**config.mk**
```make
export PLATFORM = asap7
export DESIGN_NAME = ovi_vpu_responder
export DESIGN_NICKNAME = d
export VERILOG_FILES = /design/src/rtl/definitions.sv /design/src/rtl/ovi_issue_queue.sv /design/src/rtl/ovi_vpu_responder.sv
export SDC_FILE = /design/constraint.sdc
export NUM_CORES = 1
export LEC_CHECK = 0
export ABC_AREA = 1
export BUFFER_PORTS_ARGS = -buffer_cell BUFx2_ASAP7_75t_R
export CAP_MARGIN = 20
export CORE_MARGIN = 1
export CORE_UTILIZATION = 55
export CORNER = TC
export DETAILED_ROUTE_END_ITERATION = 8
export PLACE_DENSITY_LB_ADDON = 0.08
export SYNTH_ARGS = -nofsm -noshare
export SYNTH_HDL_FRONTEND = slang
export SYNTH_SLANG_ARGS = --single-unit
```
**constraint.sdc**
```tcl
# times in ps, capacitances in fF
create_clock -name CLK -period 1750 [get_ports CLK]
set_input_delay 262.5 -clock CLK [delete_from_list [all_inputs] [get_ports CLK]]
set_output_delay 262.5 -clock CLK [all_outputs]
set_load 3 [all_outputs]
```
**src/rtl/definitions.sv**
```systemverilog
// rtl/definitions.sv - shared OVI bus types plus VPU responder dispatch/FSM enums
package definitions;

  localparam int OVI_SBID_WIDTH   = 5;
  localparam int OVI_VSTART_WIDTH = 7;

  typedef struct packed {
    logic                      vill;
    logic [2:0]                vsew;
    logic [OVI_VSTART_WIDTH:0] vl;
  } vcsr_t;

  typedef struct packed {
    logic [31:0]               instr;
    logic [63:0]               scalar_opnd;
    logic [OVI_SBID_WIDTH-1:0] sb_id;
    vcsr_t                     vcsr;
    logic                      valid;
  } vpu_issue_bus;

  typedef struct packed {
    logic [OVI_SBID_WIDTH-1:0] sb_id;
    logic                      next_senior;
    logic                      kill;
  } vpu_dispatch_bus;

  typedef struct packed {
    logic                      valid;
    logic [OVI_SBID_WIDTH-1:0] sb_id;
    logic [63:0]               dest_reg;
    logic [4:0]                fflags;
    logic                      vxsat;
    logic                      illegal;
  } vpu_completed_bus;

  typedef enum logic [1:0] {PENDING = 2'd0, SENIOR = 2'd1, KILLED = 2'd2} disp_status_t;

  typedef enum logic [1:0] {IDLE = 2'd0, EXEC = 2'd1, COMPLETE = 2'd2} state_t;

  typedef struct packed {
    logic [31:0]               instr;
    logic [63:0]               scalar_opnd;
    logic [OVI_SBID_WIDTH-1:0] sb_id;
    logic [OVI_VSTART_WIDTH:0] vl;
    logic [2:0]                vsew;
    logic                      vill;
  } q_entry_t;

  // Reserved SEW, vill, or an empty vector body on anything other than OP-V.
  function automatic logic entry_illegal(q_entry_t e);
    return e.vill || (e.vsew > 3'b011) || ((e.vl == '0) && (e.instr[6:0] != 7'h57));
  endfunction

endpackage

```
**src/rtl/ovi_issue_queue.sv**
```systemverilog
// rtl/ovi_issue_queue.sv - FIFO of issued instructions with per-entry dispatch status
module ovi_issue_queue
  import definitions::*;
#(
  parameter int QDEPTH = 4
) (
  input  logic                      CLK,
  input  logic                      RSTN,
  input  logic                      push,
  input  q_entry_t                  push_entry,
  input  logic                      pop,
  input  logic                      disp_valid,
  input  logic                      disp_kill,
  input  logic [OVI_SBID_WIDTH-1:0] disp_sb_id,
  output logic                      disp_match,
  output q_entry_t                  head_entry,
  output disp_status_t              head_status,
  output logic                      full,
  output logic                      empty
);

  localparam int AW  = $clog2(QDEPTH);
  localparam int AW1 = AW + 1;
  localparam logic [AW:0] DEPTH_CNT = QDEPTH[AW:0];

  q_entry_t     mem    [QDEPTH];
  disp_status_t status [QDEPTH];
  logic [AW:0]  wr_ptr, rd_ptr, count;
  logic [AW-1:0] idx, midx;
  logic         push_ok, old_match, in_match;
  disp_status_t new_status;

  assign count       = wr_ptr - rd_ptr;
  assign full        = (count == DEPTH_CNT);
  assign empty       = (count == '0);
  assign push_ok     = push && (!full || pop);
  assign new_status  = disp_kill ? KILLED : SENIOR;
  assign head_entry  = mem[rd_ptr[AW-1:0]];
  assign head_status = status[rd_ptr[AW-1:0]];

  // Oldest PENDING match wins; the entry arriving this cycle is only a fallback.
  always_comb begin
    old_match = 1'b0;
    midx      = '0;
    idx       = '0;
    for (int i = 0; i < QDEPTH; i++) begin
      idx = rd_ptr[AW-1:0] + AW'(i);
      if (!old_match && (AW1'(i) < count) && (status[idx] == PENDING) &&
          (mem[idx].sb_id == disp_sb_id)) begin
        old_match = 1'b1;
        midx      = idx;
      end
    end
  end

  assign in_match   = !old_match && push_ok && (push_entry.sb_id == disp_sb_id);
  assign disp_match = disp_valid && (old_match || in_match);

  always_ff @(posedge CLK or negedge RSTN) begin
    if (!RSTN) begin
      wr_ptr <= '0;
      rd_ptr <= '0;
      for (int i = 0; i < QDEPTH; i++) status[i] <= PENDING;
    end else begin
      if (push_ok) begin
        status[wr_ptr[AW-1:0]] <= (disp_valid && in_match) ? new_status : PENDING;
        wr_ptr <= wr_ptr + 1'b1;
      end
      if (disp_valid && old_match) status[midx] <= new_status;
      if (pop) rd_ptr <= rd_ptr + 1'b1;
    end
  end

  always_ff @(posedge CLK) begin
    if (push_ok) mem[wr_ptr[AW-1:0]] <= push_entry;
  end

endmodule

```
**src/rtl/ovi_vpu_responder.sv**
```systemverilog
// rtl/ovi_vpu_responder.sv - VPU-side OVI endpoint: issue queue, exec stub, completions and credits
module ovi_vpu_responder
  import definitions::*;
#(
  parameter int QDEPTH   = 4,
  parameter int EXEC_LAT = 3
) (
  input  logic             CLK,
  input  logic             RSTN,
  input  vpu_issue_bus     VPU_ISSUE,
  input  vpu_dispatch_bus  VPU_DISPATCH,
  output logic             VPU_ISSUE_CREDIT,
  output vpu_completed_bus VPU_COMPLETED,
  output logic             PROTO_ERR
);

  localparam int CW = (EXEC_LAT > 1) ? $clog2(EXEC_LAT) : 1;

  state_t           state;
  logic [CW-1:0]    cnt;
  logic             credit_q, err_q;
  vpu_completed_bus comp_q;

  q_entry_t     issue_entry, head_entry;
  disp_status_t head_status;
  logic         disp_valid, disp_match, pop, full, empty;

  assign disp_valid  = VPU_DISPATCH.next_senior || VPU_DISPATCH.kill;
  assign issue_entry = '{instr:       VPU_ISSUE.instr,
                         scalar_opnd: VPU_ISSUE.scalar_opnd,
                         sb_id:       VPU_ISSUE.sb_id,
                         vl:          VPU_ISSUE.vcsr.vl,
                         vsew:        VPU_ISSUE.vcsr.vsew,
                         vill:        VPU_ISSUE.vcsr.vill};

  // Retire on leaving COMPLETE, or drop a killed head straight from IDLE.
  assign pop = (state == COMPLETE) ||
               ((state == IDLE) && !empty && (head_status == KILLED));

  ovi_issue_queue #(.QDEPTH(QDEPTH)) u_queue (
    .CLK         (CLK),
    .RSTN        (RSTN),
    .push        (VPU_ISSUE.valid),
    .push_entry  (issue_entry),
    .pop         (pop),
    .disp_valid  (disp_valid),
    .disp_kill   (VPU_DISPATCH.kill),
    .disp_sb_id  (VPU_DISPATCH.sb_id),
    .disp_match  (disp_match),
    .head_entry  (head_entry),
    .head_status (head_status),
    .full        (full),
    .empty       (empty)
  );

  always_ff @(posedge CLK or negedge RSTN) begin
    if (!RSTN) begin
      state    <= IDLE;
      cnt      <= '0;
      credit_q <= 1'b0;
      err_q    <= 1'b0;
      comp_q   <= '0;
    end else begin
      credit_q <= 1'b0;
      comp_q   <= '0;
      if ((VPU_ISSUE.valid && full && !pop) || (disp_valid && !disp_match)) err_q <= 1'b1;
      case (state)
        IDLE: begin
          if (!empty && (head_status == SENIOR)) begin
            state <= EXEC;
            cnt   <= CW'(EXEC_LAT - 1);
          end else if (!empty && (head_status == KILLED)) begin
            credit_q <= 1'b1;
          end
        end
        EXEC: begin
          if (cnt == '0) begin
            state           <= COMPLETE;
            credit_q        <= 1'b1;
            comp_q.valid    <= 1'b1;
            comp_q.sb_id    <= head_entry.sb_id;
            comp_q.dest_reg <= head_entry.scalar_opnd ^ {32'b0, head_entry.instr};
            comp_q.illegal  <= entry_illegal(head_entry);
          end else begin
            cnt <= cnt - 1'b1;
          end
        end
        COMPLETE: state <= IDLE;
        default:  state <= IDLE;
      endcase
    end
  end

  assign VPU_ISSUE_CREDIT = credit_q;
  assign VPU_COMPLETED    = comp_q;
  assign PROTO_ERR        = err_q;

endmodule

```
==> results of run 1 <==
## cell usage in the layout (no fill, tap or decap), types with 28 or more instances in the layout
cell | synthesis | layout
DFFASRHQNx1 | 91 | 91
INVx1 | 139 | 138
AO21x1 | 742 | 742
OAI21x1 | 61 | 61
DFFHQNx1 | 444 | 444
AND2x2 | 28 | 28
NOR2x1 | 514 | 514
NAND2x1 | 108 | 108
TIEHIx1 | 1 | 91
XNOR2x2 | 106 | 106
AOI21x1 | 109 | 109
BUFx2 | 73 | 200
## metrics by stage
step / hold WS, ps / utilization, %
after floorplan: 58.9 / -
after global placement: 61.6 / 56.7
after detailed placement: 62.4 / 56.7
after CTS: 62.0 / 58.6
after global routing: 63.2 / 58.6
final: 60.6 / 58.6
## kinds of logic after synthesis
group	count (synthesis)	synth area share [%]
compound gates	933	24.2
xor+xnor	122	5.44
fa+ha+maj	1	0.0567
buf+inv	326	7.06
flops	535	45.6
other cells	2	0.0243
simple gates	705	17.6
## cell type report
cell class                 instances  area [sq um]
fill                            3399           268
tap                              236          6.88
sequential                       535           164
multi-input combinational       1761           170
timing repair buffer             209          16.2
inverter                         142          6.34
clock buffer                      47          11.0
clock inverter                     7          1.05
tie                               97          4.24
## flip-flops by register name (all words and copies together) (netlist names)
signal / cells
PROTO_ERR: 1
VPU_COMPLETED: 71
VPU_ISSUE_CREDIT: 1
cnt: 2
state: 2
u_queue.mem: 444
u_queue.rd_ptr: 3
u_queue.status: 8
u_queue.wr_ptr: 3
## metal layers
layer	vias up	part of all wire [%]
M5	2	4.1
M4	171	8.5
M1	8770	-
M3	934	47
M2	12100	40
M6	0	0
M7	-	0
## worst reg2reg max path: stages (launching register included)
cell and delay [ps]:
DFFASRHQNx1 55, BUFx3 60, INVx3 102, FAx1 70
XOR2x2 38, XOR2x2 37, NOR2x1 20, OR3x1 39
NAND2x1 20, NAND2x2 21, AOI21x1 40, AND3x1 128
BUFx6f 64, BUFx6f 102, NOR2x1 78, AO21x1 28
## path summary, 6_finish.rpt
| check | from | end | slack, ps | cells after the start |
|---|---|---|---|---|
| max in group asynchronous | RSTN | u_queue.status[1] | 1386 | 2 |
| setup / recovery | u_queue.rd_ptr[1] | u_queue.mem[3][104] | 835 | 15 |
| hold / removal | u_queue.mem[1][74] | VPU_COMPLETED[64] | 61 | 2 |
| hold reg to reg | u_queue.mem[1][74] | VPU_COMPLETED[64] | 61 | 2 |
| setup reg to reg | u_queue.rd_ptr[1] | u_queue.mem[3][104] | 835 | 15 |
| min in group asynchronous | RSTN | VPU_COMPLETED[74] | 188 | 1 |
## where the power goes
| group | internal [mW] | switching [mW] | total (mW) |
|---|---|---|---|
| registers | 0.683 | 0.133 | 0.816 |
| logic | 0.513 | 0.512 | 1.03 |
| clock network | 0.132 | 0.127 | 0.259 |
==> run_results.csv, run 1 <==
group,metric,value,unit
run_status,status,"finished with violations",
run_status,violations,"max-slew violations",
yosys,ys_top_cells_by_count,"AO21x1, NOR2x1, DFFHQNx1",
worst_setup_path,crit_fanout,112,
clock_network,clockBufferDepth,3,
placed_design,place_hpwl,4080,microns
grt,grt_pass1_vias,20700,
placed_design,dp_slack,837,ps
worst_setup_path,cp_slowest_cell,"AND3x1",
worst_setup_path,critical-path-max-stage-delay,127,ps
clock_network,holdBufCountCts,0,
clock_network,clock_sinks,535,
worst_setup_path,crit_path_start_kind,"register",
grt,track_usage,10.4,%
clock_network,cts-resized-gates,0,
floorplan,start_util,55.5,%
routing,vias_per_cell,7.25,
yosys,syn_inst,2624,
sta,timing.final.crit_share,52.3,%
routing,m4_length,566,microns
grt,overflow,0,
clock_network,clock_latency,106,ps
min_path,worst_hold_path_type,"reg -> reg",
routing,dr.pass1.iters,4,
worst_setup_path,crit_buf_inv,4,
sta,fin_worst_skew,12.7,ps
floorplan,row_count,94,
sta,hold_viol_final,0,
grt,busiest_layer,"M2",
placed_design,gp_congestion,0.540,
placed_design,port_buffers,193,
grt,grt_max_degree,189,
floorplan,core_area,648,sq um
yosys,synthTopCellsByArea,"DFFHQNx1, AO21x1, NOR2x1",
clock_network,cts_tree,"done",
worst_setup_path,worstPathCellList,"BUFx3 -> INVx3 -> FAx1 -> XOR2x2 -> XOR2x2 -> NOR2x1 -> OR3x1 -> NAND2x1 -> NAND2x2 -> AOI21x1 -> AND3x1 -> BUFx6f -> BUFx6f -> NOR2x1 -> AO21x1",
sta,fmax,1090,MHz
clock_network,post-cts-setup-buffers,0,
yosys,synthFlopType,"DFFHQNx1",
pwr,powerDensity,5530,nW/um^2
pwr,peakVddDrop,1820,uV
sta,tns,0,ps
yosys,synth_seq_area_share,45.6,%
pwr,total_power,2.10,mW
grt,grt_pass1_wl,10500,microns
final_layout,final_cells,3034,
placed_design,placedCellCount,2980,
routing,initialDrtViolationCount,534,
routing,wl_m2,2680,microns
yosys,synth_cell_types,36,
final_layout,design_area,380,sq um
floorplan,dieArea,760,sq um
yosys,ys_warn_count,1,
final_layout,diodes,0,
worst_setup_path,path_delay_family,"buffers and inverters",
sta,tightest_slew,333,ps
clock_network,root_buffer,"BUFx8",
final_layout,area_growth,5.62,%
run,max_cap_viol_count,0,
floorplan,die_x,27.6,microns
yosys,synth_most_common_cell,"AO21x1",
pwr,power_leakage,282,nW
clock_network,numCtsBuffers,29,
final_layout,drive_above_1_share,15.8,%
grt,grtUsagem3,21.0,%
sta,setup_viol_count_final,0,
worst_setup_path,critPathKind,"reg -> reg",
sta,period_minus_slack,915,ps
placed_design,post_dp_cell_area,368,sq um
routing,routed-via-count,22000,
sta,maxSlewHeadroom,-4.16,%
floorplan,pin_count,202,
yosys,synth_top_area_share,36.0,%
yosys,async_flop_share,17.0,%
routing,wl,6680,microns
grt,grt_use_m2,24.4,%
routing,routedWlPerCell,2.20,microns
yosys,yosysTopAreaCell,"DFFHQNx1",
worst_setup_path,cp.arrival,1006,ps
sta,slew_violations,50,
yosys,syn_area,360,sq um
worst_setup_path,end_kind,"register",
worst_setup_path,critical_path_required,1841,ps
floorplan,die_y,27.6,microns
sta,setup_ws,835,ps
final_layout,nets,2899,
clock_network,h-tree-depth,1,
clock_network,cts.reportedPaths.clkPinSlew,20,ps
grt,grt_use_m4,2.69,%
routing,drc_errors,0,
yosys,synth_area_per_cell,0.137,sq um
routing,dr_wl_m3,3170,microns
sta,rsz0062_at_grt,"false",
routing,antenna_left,0,
yosys,ys_ff_latch,535,
Note: power is estimated with default switching activity, not from simulation.
==> run 2: changes to the inputs <==
==> constraint.sdc (replaced) <==
# times in ps, capacitances in fF
create_clock -name CLK -period 810 [get_ports CLK]
set_input_delay 121.5 -clock CLK [delete_from_list [all_inputs] [get_ports CLK]]
set_output_delay 121.5 -clock CLK [all_outputs]
set_load 3 [all_outputs]
==> run 2 against run 1 <==
Against the previous run: the run now ends clean; register-to-register slack worse by 700 ps; power up 120%; flip-flop and latch count unchanged; routed wire length up 0.69%; core utilization up 0.12 points; maximum frequency up 36%; sequential share of layout area down 0.086 points; critical endpoint is now u_queue.mem[1][60].
==> run_results.csv, run 2 (same netlist as run 1, synthesis figures left out) <==
group,metric,value,unit
routing,initialDrtViolationCount,440,
routing,drc_errors,0,
pwr,powerDensity,11900,nW/um^2
pwr,intPower,2.85,mW
routing,vias_per_cell,7.25,
clock_network,numCtsBuffers,29,
pwr,switching_share,36.9,%
final_layout,largest_reg_flops,444,
sta,rsz0062_at_grt,"false",
routing,wl,6730,microns
placed_design,port_buffers,193,
sta,fmax,1490,MHz
grt,track_usage,10.4,%
final_layout,drive_above_1_share,16.0,%
worst_setup_path,worstPathCellList,"NOR2x1 -> FAx1 -> XOR2x2 -> XOR2x2 -> NOR2x1 -> OR3x1 -> NAND2x1 -> NAND2x2 -> AOI21x1 -> AND3x1 -> BUFx24 -> NOR2x1 -> AO21x1",
pwr,power.sequential.fraction,39.1,%
routing,dr.pass1.iters,4,
final_layout,nets,2908,
sta,slew_violations,0,
clock_network,cts-resized-gates,0,
grt,grt_max_degree,136,
worst_setup_path,cp_slowest_cell,"DFFASRHQNx1",
run,max_cap_viol_count,0,
worst_setup_path,r2r_cells,13,
worst_setup_path,critical-path-max-stage-delay,108,ps
worst_setup_path,crit_path_start_kind,"register",
sta,timing.final.crit_share,83.0,%
grt,grt_pass1_vias,20900,
final_layout,final_cells,3041,
min_path,worst_hold_path_type,"in -> reg",
pwr,p_sw,1.67,mW
min_path,whs_path_depth,2,
sta,fin_worst_skew,10.1,ps
sta,maxSlewHeadroom,1.22,%
clock_network,cts.reportedPaths.clkPinSlew,20,ps
clock_network,post-cts-setup-buffers,0,
pwr,power_leakage,284,nW
routing,routedWlPerCell,2.21,microns
floorplan,dieArea,760,sq um
worst_setup_path,crit_buf_inv,1,
clock_network,cts_tree,"done",
worst_setup_path,reg2reg_to,"u_queue.mem[1][60]",
floorplan,die_y,27.6,microns
final_layout,diodes,0,
clock_network,h-tree-depth,1,
worst_setup_path,cp.arrival,762,ps
floorplan,pin_count,202,
worst_setup_path,critPathKind,"reg -> reg",
worst_setup_path,reg2reg_from,"u_queue.rd_ptr[0]",
worst_setup_path,r2r_slack,138,ps
sta,tns,0,ps
run_status,status,"finished, final reports clean",
clock_network,clock_latency,105,ps
sta,hold_viol_final,0,
grt,grt_pass1_wl,10500,microns
placed_design,place_hpwl,4180,microns
routing,routed-via-count,22100,
sta,tightest_slew,316,ps
clock_network,holdBufCountCts,0,
sta,period_minus_slack,672,ps
placed_design,placedCellCount,2989,
floorplan,core_area,648,sq um
clock_network,root_buffer,"BUFx8",
sta,setup_viol_count_final,0,
final_layout,multi_input_area,170,sq um
pwr,peakVddDrop,4020,uV
min_path,holdCritStartpoint,"VPU_ISSUE[58]",
floorplan,start_util,55.5,%
worst_setup_path,path_delay_family,"simple AND/OR/NAND/NOR gates",
final_layout,utilization,58.7,%
floorplan,die_x,27.6,microns
clock_network,clock_sinks,535,
worst_setup_path,critical_path_required,900,ps
final_layout,layout_common_cells,"AO21x1, NOR2x1, DFFHQNx1",
final_layout,area_growth,5.83,%
worst_setup_path,cpMostUsedCell,"NOR2x1",
min_path,worstHoldEndpoint,"u_queue.mem[1][57]",
grt,overflow,0,
pwr,pwr-share-comb,48.9,%
final_layout,fill_cells,3316,
final_layout,final_common_cell,"AO21x1",
floorplan,row_count,94,
clock_network,clockBufferDepth,3,
routing,antenna_left,0,
pwr,clkPwrFrac,12.1,%
final_layout,final-seq-area,164,sq um
pwr,total_power,4.52,mW
worst_setup_path,end_kind,"register",
placed_design,gp_congestion,0.558,
worst_setup_path,crit_fanout,106,
==> run 2: cell type report <==
type / count / share of cell area (%)
Tap cell: 236 / 1.81
Inverter: 142 / 1.67
Clock inverter: 9 / 0.226
Timing Repair Buffer: 218 / 4.61
Tie cell: 97 / 1.11
Clock buffer: 43 / 2.78
Sequential cell: 535 / 43.1
Multi-Input combinational cell: 1761 / 44.7
==> run 2: power by group through the flow <==
stage                     Combinational [mW]  Sequential [mW]  Clock [mW]
after global placement                  2.18             1.79           0
after floorplan                         2.07             1.76           0
after CTS                               2.21             1.77       0.552
final                                   2.21             1.77       0.545
after detailed placement                2.21             1.79           0
after global routing                    2.32             1.79       0.572
==> run 2: how the worst max path moves through the flow <==
stage	slack, ps	endpoint	cells after the start	from
floorplan	120	u_queue.status[7]	24	u_queue.rd_ptr[0]
global route	121	u_queue.mem[2][71]	13	u_queue.rd_ptr[0]
CTS	162	u_queue.mem[2][63]	13	u_queue.rd_ptr[0]
detailed placement	175	u_queue.mem[2][58]	13	u_queue.rd_ptr[0]
global placement	176	u_queue.mem[2][59]	13	u_queue.rd_ptr[0]
finish	138	u_queue.mem[1][60]	13	u_queue.rd_ptr[0]
==> run 2: through the flow <==
stage	hold slack [ps]	cell area (sq um)	setup WS, ps
6_report	41.2	381	138
5_1_grt	33.5	381	121
4_1_cts	35.9	381	162
3_5_place_dp	62.3	369	175
3_3_place_gp	61.5	369	176
2_1_floorplan	58.9	364	120
==> run 2: routing by layer <==
| metal | vias up | routed length, microns | GRT usage, % |
|---|---|---|---|
| M7 | - | 9 | 0.124 |
| M6 | 2 | 0 | 0 |
| M5 | 2 | 228 | 2.36 |
| M4 | 188 | 554 | 2.54 |
| M3 | 920 | 3250 | 21.6 |
| M2 | 12200 | 2690 | 24.3 |
| M1 | 8785 | - | - |
